### config.mk
export PLATFORM = ihp-sg13g2
export DESIGN_NAME = sram_seq_ctrl
export DESIGN_NICKNAME = d
export VERILOG_FILES = /design/src/rtl/sram_seq_ctrl.sv
export SDC_FILE = /design/constraint.sdc
export NUM_CORES = 1
export LEC_CHECK = 0
export ABC_CLOCK_PERIOD_IN_PS = 2730
export BUFFER_PORTS_ARGS = -buffer_cell sg13g2_buf_1
export CAP_MARGIN = 5
export CORE_MARGIN = 18
export CORE_UTILIZATION = 40
export CTS_BUF_LIST = sg13g2_buf_8
export CTS_CLUSTER_DIAMETER = 40
export DETAILED_ROUTE_END_ITERATION = 7
export PLACE_DENSITY = 0.7
export SLEW_MARGIN = 40
export SYNTH_ARGS = -nofsm -noshare
export SYNTH_HDL_FRONTEND = slang
export SYNTH_SLANG_ARGS = --single-unit
### constraint.sdc
create_clock -name clk -period 2.73 [get_ports clk]
set_clock_uncertainty 0.1 [all_clocks]
set_input_delay 0.4095 -clock clk [delete_from_list [all_inputs] [get_ports clk]]
set_output_delay 0.4095 -clock clk [all_outputs]
set_load 0.01 [all_outputs]
### src/rtl/sram_seq_ctrl.sv
// sram_seq_ctrl: turns a one-cycle request into a timed SETUP/ACCESS/HOLD strobe
// sequence for an asynchronous 32-bit SRAM array, returning read data and a one-cycle ack.
module sram_seq_ctrl #(
   parameter int ADDR_W     = 15,
   parameter int DATA_W     = 32,
   parameter int SETUP_CYC  = 1,
   parameter int ACCESS_CYC = 2,
   parameter int HOLD_CYC   = 1
) (
   input  logic              clk,
   input  logic              rst,
   input  logic              req,
   input  logic              rw,
   input  logic [ADDR_W-1:0] addr,
   input  logic [DATA_W-1:0] wdata,
   output logic [DATA_W-1:0] rdata,
   output logic              ack,
   output logic              busy,
   output logic              overrun,
   output logic [ADDR_W-1:0] mem_a,
   output logic [DATA_W-1:0] mem_d_write,
   input  logic [DATA_W-1:0] mem_d_read,
   output logic              mem_cs,
   output logic              mem_oe,
   output logic              mem_we
);
   localparam int MAX_SA  = (SETUP_CYC > ACCESS_CYC) ? SETUP_CYC : ACCESS_CYC;
   localparam int MAX_CYC = (MAX_SA > HOLD_CYC) ? MAX_SA : HOLD_CYC;
   localparam int CNT_W   = $clog2(MAX_CYC) + 1;
   typedef enum logic [1:0] {IDLE, SETUP, ACCESS, HOLD} state_t;
   state_t            state, state_nx;
   logic [CNT_W-1:0]  cnt, cnt_nx;
   logic              rw_q, rw_nx, done;
   logic [ADDR_W-1:0] a_nx;
   logic [DATA_W-1:0] d_nx, rdata_nx;
   assign done = cnt == '0;
   always_comb begin
      state_nx = state;
      cnt_nx   = done ? cnt : cnt - CNT_W'(1);
      rw_nx    = rw_q;
      a_nx     = mem_a;
      d_nx     = mem_d_write;
      rdata_nx = rdata;
      case (state)
         IDLE: if (req) begin
            state_nx = SETUP;
            cnt_nx   = CNT_W'(SETUP_CYC - 1);
            rw_nx    = rw;
            a_nx     = addr;
            d_nx     = wdata;
         end
         SETUP: if (done) begin
            state_nx = ACCESS;
            cnt_nx   = CNT_W'(ACCESS_CYC - 1);
         end
         ACCESS: if (done) begin
            state_nx = HOLD;
            cnt_nx   = CNT_W'(HOLD_CYC - 1);
            rdata_nx = rw_q ? rdata : mem_d_read;
         end
         default: if (done) state_nx = IDLE;
      endcase
   end
   // strobes are derived from the next state so they change on the same edge as the state
   always_ff @(posedge clk or posedge rst) begin
      if (rst) begin
         state       <= IDLE;
         cnt         <= '0;
         rw_q        <= 1'b0;
         mem_a       <= '0;
         mem_d_write <= '0;
         rdata       <= '0;
         ack         <= 1'b0;
         busy        <= 1'b0;
         overrun     <= 1'b0;
         mem_cs      <= 1'b1;
         mem_oe      <= 1'b1;
         mem_we      <= 1'b1;
      end else begin
         state       <= state_nx;
         cnt         <= cnt_nx;
         rw_q        <= rw_nx;
         mem_a       <= a_nx;
         mem_d_write <= d_nx;
         rdata       <= rdata_nx;
         ack         <= state == HOLD && state_nx == IDLE;
         busy        <= state_nx != IDLE;
         overrun     <= overrun | (req && state != IDLE);
         mem_cs      <= state_nx == IDLE;
         mem_oe      <= !(state_nx == ACCESS && !rw_nx);
         mem_we      <= !(state_nx == ACCESS && rw_nx);
      end
   end
endmodule

==> metrics.log, run 1 <==
INFO  metric run_status = finished with violations
INFO  metric violations = max-fanout violations
INFO  metric hold_wc_startpoint = cnt[0]$_DFF_PP0_
INFO  metric fanout_violations = 1
INFO  metric tap-cell-count = 0
INFO  metric fp.dieH = roughly 160 µm
INFO  metric metal4_length = 1 µm
INFO  metric hold_buffers = 0
INFO  metric grt_pass1_wl = roughly 19 mm
INFO  metric postSynthAreaPerCell = between 30 and 40 µm²
INFO  metric aggregate_global_route_resource_usage = 0.06603
INFO  metric maxCapViolCount = 0
INFO  metric cts.reportedPaths.clkPinSlew = around 0.03 ns
INFO  metric min_period_over_period = 0.5536
INFO  metric setup_viol_count_final = 0
INFO  metric critPathMaxStageDelay = approximately 0.26 ns
INFO  metric timing.critical_path.slowest_stage_cell = sg13g2_buf_1
INFO  metric top_level_ports = about 170
INFO  metric clock_path_buffers = 2
INFO  metric detailedRoute.firstPassIterationCount = 3
INFO  metric final_core_utilization = 0.5270
INFO  metric floorplan.die_area = roughly 26,000 µm²
INFO  metric antenna_found_initial = 0
INFO  metric transition_time_of_the_tightest_slew_check_pin = 0.3415 ns
INFO  metric portBuffers = ~170
INFO  metric timing.critical_path.from_type = flop
INFO  metric cts-htree-levels = 4
INFO  metric metal3_length = roughly 6.2 mm
INFO  metric cts_made_buffers = 17
INFO  metric gpl.final_weighted_congestion = just under 0.6
INFO  metric cpMostUsedCell = sg13g2_buf_1
INFO  metric metal2Wirelength = 6.189 mm
INFO  metric sequential_fraction_of_the_synthesis_area = 0.7013
INFO  metric detail_route.wl_per_cell = about 30 µm
INFO  metric ant_nets_after_route = 0
INFO  metric via_count_of_the_first_global_routing_pass = approximately 2,700
INFO  metric worst_skew_pair.late_latency = about 0.22 ns
INFO  metric synth_area = around 6300 µm²
INFO  metric coreArea = 15,100 µm²
INFO  metric final_hold_viol_count = 0
INFO  metric synthToLayoutAreaGrowth = 26.55%
INFO  metric ctsRootBufferMaster = sg13g2_buf_8
INFO  metric crit_start = state[1]$_DFF_PP0_
INFO  metric detailroute.via_count = ~2,300
INFO  metric synth-seq-cells = 90
INFO  metric cts_resized = 0
INFO  metric tritoncts = built
INFO  metric detail_route.wirelength = 12.42 mm
INFO  metric rr_startpoint = state[1]$_DFF_PP0_
INFO  metric crit_path_end_kind = flop
INFO  metric drt_iter0_markers = about 120
INFO  metric timing_worst_setup_path_type = flop to flop
INFO  metric max-slew-margin-rel = 0.8638
INFO  metric power_density = between 600 and 700 nW/µm²
INFO  metric grt_overflow_total = 0
INFO  metric min-delay-path-class = flop to flop
INFO  metric timing.fmax = roughly 660 MHz
INFO  metric rsz0062_at_grt = no
INFO  metric power.static_leakage = between 500 and 600 nW
INFO  metric critical_path.cell_chain = buf_1, nor2_2, nand2_2, buf_4, buf_1, buf_1, mux2_1
INFO  metric post_synth_cell_types = 19
INFO  metric cts_setup_buffers = 0
INFO  metric synth_warnings = 1
INFO  metric crit_path_max_fanout = 8
INFO  metric worst-endpoint-required = 2.74 ns
INFO  metric final_layout_size_suffix_gt1_frac = 0.05327
INFO  metric fin_crit = approximately 1.5 ns
INFO  metric number_of_diodes_added_for_antenna_fixing = 0
INFO  metric vdd.ir_drop.worst = 5.184 mV
INFO  metric place_hpwl = approximately 10 mm
INFO  metric timing_max_transition_violations_final = 0
INFO  metric nets_in_the_synthesized_netlist = 291
INFO  metric final_tns_setup = 0 ns
INFO  metric worst_ep_arrival = ~1.5 ns
INFO  metric row_count = 32
INFO  metric cts.sink_count = 90
INFO  metric detail_route.drc_violations = 0
INFO  metric floorplan.die.width = ~160 µm
INFO  metric syn_inst_count = roughly 210
INFO  metric maximum_number_of_pins_on_one_net_before_global_route_repair = 17
INFO  metric start_util = 0.4165
INFO  metric final_net_count = around 500
INFO  metric rrSetupSlack = roughly 1.2 ns
INFO  metric post_drt_via_cell_ratio = about 5.5
power by group:
part | switching [W] | internal, W
combinational | 0.000566 | 0.000689
clock | 0.000319 | 0.000460
sequential | 0.000203 | 0.00268
total | 0.00109 | 0.00383
final cells by class:
cell class,instances,area (µm²)
multi-input combinational,103,1684
clock buffer,17,401.0
inverter,5,27.22
sequential,90,4409
timing repair buffer,192,1403
clock inverter,6,32.66
fill,796,7140
cells in the mapped netlist:
master	count	share of area
sg13g2_a21oi_1	1	0.0014
sg13g2_a22oi_1	1	0.0017
sg13g2_and2_1	1	0.0014
sg13g2_and3_1	2	0.0040
sg13g2_buf_2	1	0.0014
sg13g2_buf_4	6	0.014
sg13g2_buf_8	3	0.011
sg13g2_dfrbpq_1	90	0.70
sg13g2_inv_1	5	0.0043
sg13g2_mux2_1	81	0.23
sg13g2_nand2_1	1	0.0012
sg13g2_nand2_2	1	0.0017
sg13g2_nand2b_1	2	0.0029
sg13g2_nand3_1	1	0.0014
sg13g2_nor2_1	2	0.0023
sg13g2_nor2_2	2	0.0035
sg13g2_nor2b_1	4	0.0058
sg13g2_o21ai_1	3	0.0043
sg13g2_xnor2_1	1	0.0023
logic make-up (layout without fill, tap and decap cells):
group	Yosys count	in the layout	synth area share
flops	90	90	0.7013
mux	81	81	0.2338
simple gates	16	16	0.02424
buf+inv	15	220	0.03088
compound gates	5	5	0.007498
xor+xnor	1	1	0.002309
stage by stage:
stage	hold slack (ns)	instances	area [µm²]	setup WS (ns)	total power, W
after global placement	0.1654	390	7523	1.158	0.004150
after global routing	0.2047	413	7956	1.092	0.005171
after CTS	0.1898	413	7956	1.192	0.004980
after floorplan	0.1498	208	6287	0.4578	0.003695
after detailed placement	0.1759	390	7523	1.109	0.004182
final	0.1839	413	7956	1.219	0.004918
path summary, 6_finish.rpt:
check / endpoint / cells after the start
worst min-delay path: cnt[0]$_DFF_PP0_ / 1
worst max register to register: mem_a[3]$_DFFE_PP0P_ / 7
min in group asynchronous: mem_d_write[26]$_DFFE_PP0P_ / 2
worst min register to register: cnt[0]$_DFF_PP0_ / 1
max in group asynchronous: rdata[24]$_DFFE_PP0P_ / 5
worst max-delay path: mem_a[3]$_DFFE_PP0P_ / 7
layout by cell type, fill, tap and decap left out:
master,n
sg13g2_a21oi_1,1
sg13g2_a22oi_1,1
sg13g2_and2_1,1
sg13g2_and3_1,2
sg13g2_buf_1,190
sg13g2_buf_2,1
sg13g2_buf_4,1
sg13g2_buf_8,17
sg13g2_dfrbpq_1,90
sg13g2_inv_1,11
sg13g2_mux2_1,81
sg13g2_nand2_1,1
sg13g2_nand2_2,1
sg13g2_nand2b_1,2
sg13g2_nand3_1,1
sg13g2_nor2_1,2
sg13g2_nor2_2,2
sg13g2_nor2b_1,4
sg13g2_o21ai_1,3
sg13g2_xnor2_1,1
sequential cells by signal (all words and copies together), names as in the netlist:
signal	count
mem_d_write	32
rdata	32
mem_a	15
cnt	2
state	2
ack	1
busy	1
mem_cs	1
mem_oe	1
mem_we	1
overrun	1
rw_q	1
routing by layer:
| layer | part of all wire | up-vias | global-route usage |
|---|---|---|---|
| Metal5 | 0 | - | 0 |
| Metal4 | 0.000080 | 0 | 0 |
| Metal3 | 0.50 | 2 | 0.1170 |
| Metal2 | 0.50 | 1068 | 0.1505 |
| Metal1 | - | 1203 | - |
critical path, delay by kind of cell (launching register included):
| family | cells | cell delay (ns) |
|---|---|---|
| mux | 1 | 0.21 |
| flops | 1 | 0.18 |
| buf+inv | 4 | 0.76 |
| simple gates | 2 | 0.15 |
No activity file was read; power rests on OpenSTA's default activity.
==> inputs of run 2 (changes only) <==
- ABC_AREA: default -> 1
- ABC_CLOCK_PERIOD_IN_PS: 2730 -> 1500
- PLACE_DENSITY: 0.7 -> 0.69
- clock period: 2.73 -> 1.5 ns (I/O delays scaled with it)
==> run 2 against run 1 <==
The run still ends with max-fanout violations unresolved. Power grew 78%. Maximum frequency grew 34%. Clock-buffer cell count is the same. First-iteration DRC count shrank 37%. Largest cell class unchanged. Sequential power grew 81%. Highest routed layer unchanged. Final cell count grew 21%. Non-clock buffer count grew 13.
==> metrics.log, run 2 <==
INFO  metric critPathMaxStageDelay = 0.21 ns (-0.05 ns)
INFO  metric worst_ep_arrival = 1.13 ns (-0.39 ns)
INFO  metric power.static_leakage = 536.3 nW (+7.2%)
INFO  metric maximum_number_of_pins_on_one_net_before_global_route_repair = 17 (unchanged)
INFO  metric yosys-top-cells-count = 90 x sg13g2_dfrbpq_1, 47 x sg13g2_mux2_1, 45 x sg13g2_nand2_1
INFO  metric cts-htree-levels = 4 (unchanged)
INFO  metric rr_startpoint = state[1]$_DFF_PP0_
INFO  metric holdPathStages = 3 (+2)
INFO  metric grt_pass1_wl = 18.49 mm (-1.9%)
INFO  metric timing.fmax = 888.4 MHz (+34%)
INFO  metric synth_warnings = 1 (unchanged)
INFO  metric hold-path-endpoint = rdata[1]$_DFFE_PP0P_
INFO  metric portBuffers = 167 (unchanged)
INFO  metric min_period_over_period = 0.7504 (+0.1968)
INFO  metric synth-seq-cells = 90 (unchanged)
INFO  metric synth_ff_type = sg13g2_dfrbpq_1
INFO  metric floorplan.die_area = 27,240 µm² (+4.6%)
INFO  metric timing_max_transition_violations_final = 0 (unchanged)
INFO  metric floorplan.die.width = 165.0 µm (+2.3%)
INFO  metric worst_skew_pair.late_latency = 0.23 ns (about the same)
INFO  metric tap-cell-count = 0 (unchanged)
INFO  metric via_count_of_the_first_global_routing_pass = 2,723 (+1.0%)
INFO  metric tritoncts = built
INFO  metric maxCapViolCount = 0 (unchanged)
INFO  metric reg_top3 = mem_d_write (32), rdata (32), mem_a (15)
INFO  metric vdd.ir_drop.worst = 5.500 mV (+6.1%)
INFO  metric cts_resized = 0 (unchanged)
INFO  metric dp.cells = 478 (+23%)
INFO  metric syn_inst_count = 286 (+38%)
INFO  metric min-delay-path-class = primary input to flop
INFO  metric postSynthAreaPerCell = 23.29 µm² (-23%)
INFO  metric timing.rr.end = mem_a[3]$_DFFE_PP0P_
INFO  metric hold_buffers = 0 (unchanged)
INFO  metric final_cell_count_no_fill = 501 (+21%)
INFO  metric detail_route.drc_violations = 0 (unchanged)
INFO  metric post_synth_cell_types = 16 (-3)
INFO  metric timing.critical_path.slowest_stage_cell = sg13g2_dfrbpq_1
INFO  metric final_net_count = 580 (+18%)
INFO  metric max-slew-margin-rel = 0.9091 (+0.04533)
INFO  metric whs = 0.06042 ns (-0.1235 ns)
INFO  metric synth_area_leaders = sg13g2_dfrbpq_1 66%, sg13g2_mux2_1 13%, sg13g2_nand2_1 4.9%
INFO  metric transition_time_of_the_tightest_slew_check_pin = 0.2278 ns (-0.1137 ns)
INFO  metric nets_in_the_synthesized_netlist = 369 (+27%)
INFO  metric hold_wc_startpoint = mem_d_read[1]
INFO  metric antenna_found_initial = 0 (unchanged)
INFO  metric cts.sink_count = 90 (unchanged)
INFO  metric top_level_ports = 168 (unchanged)
INFO  metric path_buf_inv = 2 (-2)
INFO  metric synth_largest_area_cell = sg13g2_dfrbpq_1
INFO  metric start_util = 0.4151 (-0.001383)
INFO  metric worst-endpoint-required = 1.51 ns (-1.23 ns)
INFO  metric clock_path_buffers = 2 (unchanged)
INFO  metric worstRegToRegCells = 5 (-2)
INFO  metric grt_overflow_total = 0 (unchanged)
INFO  metric timing.critical_path.from_type = flop
INFO  metric layout.cells.most_common_list = 197 x sg13g2_buf_1, 90 x sg13g2_dfrbpq_1, 47 x sg13g2_mux2_1, 46 x sg13g2_inv_1, 45 x sg13g2_nand2_1
INFO  metric critical_path.cell_chain = nor2_1, nand2_1, buf_4, buf_2, mux2_1
INFO  metric crit_path_end_kind = flop
INFO  metric detail_route.wirelength = 12.45 mm (+0.23%)
INFO  metric final_common_cell = sg13g2_buf_1
INFO  metric place_hpwl = 10.42 mm (+2.2%)
INFO  metric drt_iter0_markers = 78 (-37%)
INFO  metric crit_path_max_fanout = 8 (unchanged)
INFO  metric row_count = 33 (+3.1%)
INFO  metric aggregate_global_route_resource_usage = 0.06222 (-0.003806)
INFO  metric sequential_fraction_of_the_synthesis_area = 0.6619 (-0.03936)
INFO  metric setup_viol_count_final = 0 (unchanged)
INFO  metric coreArea = 16,050 µm² (+6.3%)
INFO  metric fanout_violations = 1 (unchanged)
INFO  metric cts_made_buffers = 17 (unchanged)
INFO  metric synth_most_common_cell = sg13g2_dfrbpq_1
INFO  metric violations = max-fanout violations
INFO  metric final_hold_viol_count = 0 (unchanged)
INFO  metric final_tns_setup = 0 ns (unchanged)
INFO  metric final_cell_area = 8232 µm² (+3.5%)
INFO  metric fp.dieH = 165.0 µm (+2.3%)
INFO  metric final_layout_size_suffix_gt1_frac = 0.06188 (+0.008607)
INFO  metric cts_setup_buffers = 0 (unchanged)
INFO  metric power_density = 1066 nW/µm² (+73%)
INFO  metric run_status = finished with violations
INFO  metric netlist.area_leader.share = 0.6619 (-0.03936)
INFO  metric synthToLayoutAreaGrowth = 23.59%
INFO  metric cts.reportedPaths.clkPinSlew = 0.03 ns (about the same)
INFO  metric fin_crit = 1.126 ns (-0.3858 ns)
INFO  metric detailedRoute.firstPassIterationCount = 4 (+1)
INFO  metric post_drt_via_cell_ratio = 4.916 (-11%)
INFO  metric detailroute.via_count = 2,463 (+8.4%)
INFO  metric cpLargestDelayFamily = buffers and inverters
INFO  metric placedInstanceArea = 7798 µm² (+3.7%)
INFO  metric number_of_diodes_added_for_antenna_fixing = 0 (unchanged)
INFO  metric rsz0062_at_grt = no
INFO  metric gpl.final_weighted_congestion = 0.5427 (-8.2%)
INFO  metric timing_worst_setup_path_type = flop to flop
INFO  metric detail_route.wl_per_cell = 24.85 µm (-17%)
INFO  metric ctsRootBufferMaster = sg13g2_buf_8
INFO  metric synth_area = 6661 µm² (+5.9%)
INFO  metric ant_nets_after_route = 0 (unchanged)
INFO  metric rrSetupSlack = 0.37 ns (-0.84 ns)
INFO  metric p_total = 0.008778 W (+78%)
==> run 2: cell types whose count changed after synthesis, sizes merged, moves of 2 or more <==
cell	change
nand2	+45
inv	+37
mux2	-34
o21ai	+30
buf	+3
nor2	+2
nor2b	-2
==> run 2: logic make-up (layout without fill, tap and decap cells) <==
group | count (synthesis) | count (layout) | share of synthesized area
muxes | 47 | 47 | 0.1280
DFF | 90 | 90 | 0.6619
and+or+nand+nor | 60 | 60 | 0.07001
AOI/OAI and AO/OA | 34 | 34 | 0.04631
buffers and inverters | 55 | 270 | 0.09371
==> run 2: final cells by class <==
class	count	area, µm²
Clock buffer	17	401.0
Clock inverter	6	32.66
Fill cell	896	7815
Inverter	42	232.2
Multi-Input combinational cell	141	1628
Sequential cell	90	4409
Timing Repair Buffer	205	1530
==> run 2: worst max-delay path by stage <==
stage                                        to  slack, ns  depth (start not counted)          startpoint
floorplan                         ack$_DFF_PP0_       0.18                          1                 rst
global placement           mem_a[8]$_DFFE_PP0P_       0.37                          5                 req
detailed placement         mem_a[3]$_DFFE_PP0P_       0.32                          5                 req
CTS                        mem_a[3]$_DFFE_PP0P_       0.37                          5  state[1]$_DFF_PP0_
global route        mem_d_write[31]$_DFFE_PP0P_       0.26                          5  state[1]$_DFF_PP0_
finish                     mem_a[3]$_DFFE_PP0P_       0.37                          5  state[1]$_DFF_PP0_
==> run 2: per-stage QoR <==
step	setup slack (ns)	util
floorplan	0.1818	-
global placement	0.3694	0.4860
detailed placement	0.3210	0.4860
CTS	0.3671	0.5130
global route	0.2551	0.5130
finish	0.3744	0.5130
==> run 2: per-layer routing <==
layer,vias up,track usage,wire (µm)
Metal2,1048,0.1490,6682
Metal5,-,0,0
Metal1,1409,-,-
Metal4,0,0,46
Metal3,6,0.1045,5723
==> run 2: where the power goes <==
group / total (W) / internal (W) / switching (W)
Combinational: 0.00217 / 0.00106 / 0.00110
Sequential: 0.00520 / 0.00484 / 0.000356
Clock: 0.00141 / 0.000836 / 0.000577
Total: 0.00878 / 0.00674 / 0.00204
==> run 2: tightest hold or removal path: cells and delay by family <==
kind / cells / cell delay (ns)
compound gates: 1 / 0.05
buf+inv: 2 / 0.08
==> inputs of run 3 (changes only) <==
- ABC_CLOCK_PERIOD_IN_PS: 1500 -> 970
- PLACE_DENSITY: 0.69 -> 0.72
- clock period: 1.5 -> 0.97 ns (I/O delays scaled with it)
==> run 3 against run 2 <==
The flow finishes with violations (max-fanout violations, negative setup slack). Via count rose by 19%. Design area rose by 15%. Non-clock buffer count rose by 64. Combinational power rose by 90%. Core utilization rose by 7.7 points. Clock power rose by 57%. Global-route usage rose by 1.2 points. Critical endpoint is now rdata[3]$_DFFE_PP0P_. Largest power group unchanged. Highest routed layer unchanged.
==> metrics.log, run 3 (synthesized netlist as in run 2, its figures left out) <==
INFO  metric worst_skew_pair.late_latency = 0.22 ns (about the same)
INFO  metric min_period_over_period = 1.030 (+0.2800)
INFO  metric power.static_leakage = 491.5 nW (-8.3%)
INFO  metric violations = max-fanout violations, negative setup slack
INFO  metric pwr-share-seq = 0.560 (-0.032)
INFO  metric floorplan.die_area = 27,240 µm² (unchanged)
INFO  metric timing.critical_path.from_type = flop
INFO  metric detail_route.wirelength = 15.02 mm (+21%)
INFO  metric clock_path_buffers = 2 (unchanged)
INFO  metric detail_route.wl_per_cell = 26.58 µm (+6.9%)
INFO  metric timing_max_transition_violations_final = 0 (unchanged)
INFO  metric final_cell_count_no_fill = 565 (+13%)
INFO  metric floorplan.die.width = 165.0 µm (unchanged)
INFO  metric dp.cells = 488 (+2.1%)
INFO  metric rsz0062_at_grt = yes
INFO  metric globalRoutemetal2Util = 0.1965 (+0.04749)
INFO  metric cts.reportedPaths.clkPinSlew = 0.03 ns (about the same)
INFO  metric detailroute.via_count = 2,923 (+19%)
INFO  metric metal4_usage = 0 (unchanged)
INFO  metric reg_top3 = mem_d_write (32), rdata (32), mem_a (15)
INFO  metric clkPwrFrac = 0.153 (-0.008)
INFO  metric vdd.ir_drop.worst = 11.17 mV (+100%)
INFO  metric row_count = 33 (unchanged)
INFO  metric critical_path.cell_chain = nor2_2, inv_2, nor2_2, nand2_2, buf_4, buf_4, o21ai_1
INFO  metric top_level_ports = 168 (unchanged)
INFO  metric critPathMaxStageDelay = 0.19 ns (-0.02 ns)
INFO  metric post_drt_via_cell_ratio = 5.173 (+5.2%)
INFO  metric grt.busiest_layer = Metal2
INFO  metric transition_time_of_the_tightest_slew_check_pin = 0.2260 ns (-0.001819 ns)
INFO  metric start_util = 0.4151 (unchanged)
INFO  metric final_common_cell = sg13g2_buf_1
INFO  metric antenna_found_initial = 0 (unchanged)
INFO  metric cell_internal_pwr = 0.01096 W (+63%)
INFO  metric maxCapViolCount = 0 (unchanged)
INFO  metric portBuffers = 167 (unchanged)
INFO  metric run_status = finished with violations
INFO  metric power.net_switching = 0.003443 W (+69%)
INFO  metric aggregate_global_route_resource_usage = 0.07419 (+0.01197)
INFO  metric timing_worst_setup_path_type = flop to flop
INFO  metric timing.critical_path.slowest_stage_cell = sg13g2_dfrbpq_2
INFO  metric preCtsSetupSlack = -0.04653 ns (-0.3675 ns)
INFO  metric power_density = 1522 nW/µm² (+43%)
INFO  metric final_hold_viol_count = 0 (unchanged)
INFO  metric tap-cell-count = 0 (unchanged)
INFO  metric detailedRoute.firstPassIterationCount = 4 (unchanged)
INFO  metric timing.fmax = 1001 MHz (+13%)
INFO  metric cts.sink_count = 90 (unchanged)
INFO  metric crit_path_end_kind = flop
INFO  metric worst_ep_arrival = 0.99 ns (-0.14 ns)
INFO  metric synthToLayoutAreaGrowth = 42.09%
INFO  metric final_net_count = 644 (+11%)
INFO  metric globalRoutemetal3Util = 0.1100 (+0.005492)
INFO  metric number_of_diodes_added_for_antenna_fixing = 0 (unchanged)
INFO  metric grt_overflow_total = 0 (unchanged)
INFO  metric max-slew-margin-rel = 0.9099 (about the same)
INFO  metric coreArea = 16,050 µm² (unchanged)
INFO  metric cts_made_buffers = 17 (unchanged)
INFO  metric ctsRootBufferMaster = sg13g2_buf_8
INFO  metric power.combinational.fraction = 0.287 (+0.040)
INFO  metric grt_pass1_wl = 22.15 mm (+20%)
INFO  metric layout.cells.most_common_list = 190 x sg13g2_buf_1, 87 x sg13g2_dfrbpq_1, 48 x sg13g2_dlygate4sd3_1, 47 x sg13g2_mux2_1, 44 x sg13g2_inv_1
INFO  metric via_count_of_the_first_global_routing_pass = 3,083 (+13%)
INFO  metric detail_route.drc_violations = 0 (unchanged)
INFO  metric place_hpwl = 11.00 mm (+5.6%)
INFO  metric maximum_number_of_pins_on_one_net_before_global_route_repair = 17 (unchanged)
INFO  metric fp.dieH = 165.0 µm (unchanged)
INFO  metric cts-htree-levels = 4 (unchanged)
INFO  metric min-delay-path-class = primary input to flop
INFO  metric worst-endpoint-required = 0.96 ns (-0.55 ns)
INFO  metric fin_ws = -0.02942 ns (-0.4039 ns)
INFO  metric tritoncts = built
INFO  metric fin_crit = 0.9994 ns (-0.1261 ns)
INFO  metric gpl.final_weighted_congestion = 0.5196 (-4.3%)
INFO  metric setup_viol_count_final = 14 (+14)
INFO  metric drt_iter0_markers = 131 (+68%)
INFO  metric final_layout_size_suffix_gt1_frac = 0.1186 (+0.05671)
INFO  metric fanout_violations = 1 (unchanged)
INFO  metric ant_nets_after_route = 0 (unchanged)
INFO  metric crit_path_max_fanout = 8 (unchanged)
INFO  metric switching_share = 0.2391 (+0.007027)
==> run 3: changes by cell type in the layout (fill, tap and decap cells not counted), moves of 2 or more <==
cell | before | now
sg13g2_buf_2 | 3 | 8
sg13g2_buf_4 | 5 | 9
sg13g2_inv_1 | 46 | 44
sg13g2_dfrbpq_1 | 90 | 87
sg13g2_buf_8 | 17 | 30
sg13g2_dfrbpq_2 | 0 | 3
sg13g2_dlygate4sd3_1 | 0 | 48
sg13g2_nand2_2 | 2 | 9
sg13g2_nand2_1 | 45 | 38
sg13g2_buf_1 | 197 | 190
==> run 3: worst paths after layout <==
kind / endpoint / cells past startpoint / slack [ns] / from
worst max-delay path: rdata[3]$_DFFE_PP0P_ / 7 / -0.03 / cnt[0]$_DFF_PP0_
worst min-delay path: rw_q$_DFF_PP0_ / 3 / 0.007 / rw
worst max register to register: rdata[3]$_DFFE_PP0P_ / 7 / -0.03 / cnt[0]$_DFF_PP0_
worst min register to register: overrun$_DFF_PP0_ / 1 / 0.18 / overrun$_DFF_PP0_
max in group asynchronous: mem_d_write[15]$_DFFE_PP0P_ / 3 / 0.40 / rst
min in group asynchronous: rdata[26]$_DFFE_PP0P_ / 3 / 0.17 / rst
==> run 3: final cells by class <==
class	count	area, µm²
repair buffers	269	2718
clock buffers	17	401.0
multi-input cells	141	1658
flip-flops and latches	90	4414
clock inverters	6	32.66
inverters	42	239.5
fillers	800	6583
==> run 3: critical path: cells and delay by family (launching register included) <==
family / cells / cell delay [ns]
simple gates: 3 / 0.24
buf+inv: 3 / 0.24
flops: 1 / 0.19
compound gates: 1 / 0.10
==> run 3: per-layer routing <==
metal	wire [µm]	up-vias
Metal1	-	1537
Metal5	0	-
Metal4	216	0
Metal3	6164	55
Metal2	8634	1331
==> run 3: stage by stage <==
stage               utilization  area (µm²)  setup TNS (ns)  hold slack (ns)  power [W]
floorplan                     -        6666               0           0.1540    0.01040
global placement         0.5006        8032       -0.003764           0.1724    0.01166
detailed placement       0.5006        8032         -0.3538           0.1782    0.01182
CTS                      0.5759        9241         -0.2733        0.0003403    0.01426
finish                   0.5898        9464         -0.1454         0.007225    0.01440
global route             0.5898        9464          -4.066         0.001306    0.01517
==> run 3: power by group through the flow <==
stage	Combinational, W	Clock, W	Sequential (W)
6_report	0.00413	0.00221	0.00806
5_1_grt	0.00455	0.00241	0.00821
4_1_cts	0.00394	0.00227	0.00805
3_5_place_dp	0.00374	0	0.00808
3_3_place_gp	0.00363	0	0.00803
2_1_floorplan	0.00206	0	0.00834
==> run 3: repair_timing <==
| action | CTS | global route |
|---|---|---|
| hold buffers | 44 | 4 |
| endpoints found under the setup margin | 49 | 77 |
| pin swaps | 3 | 6 |
| gates resized for setup | 8 | 19 |
| setup buffers | 2 | 6 |
| endpoints found under the hold margin | 44 | 4 |
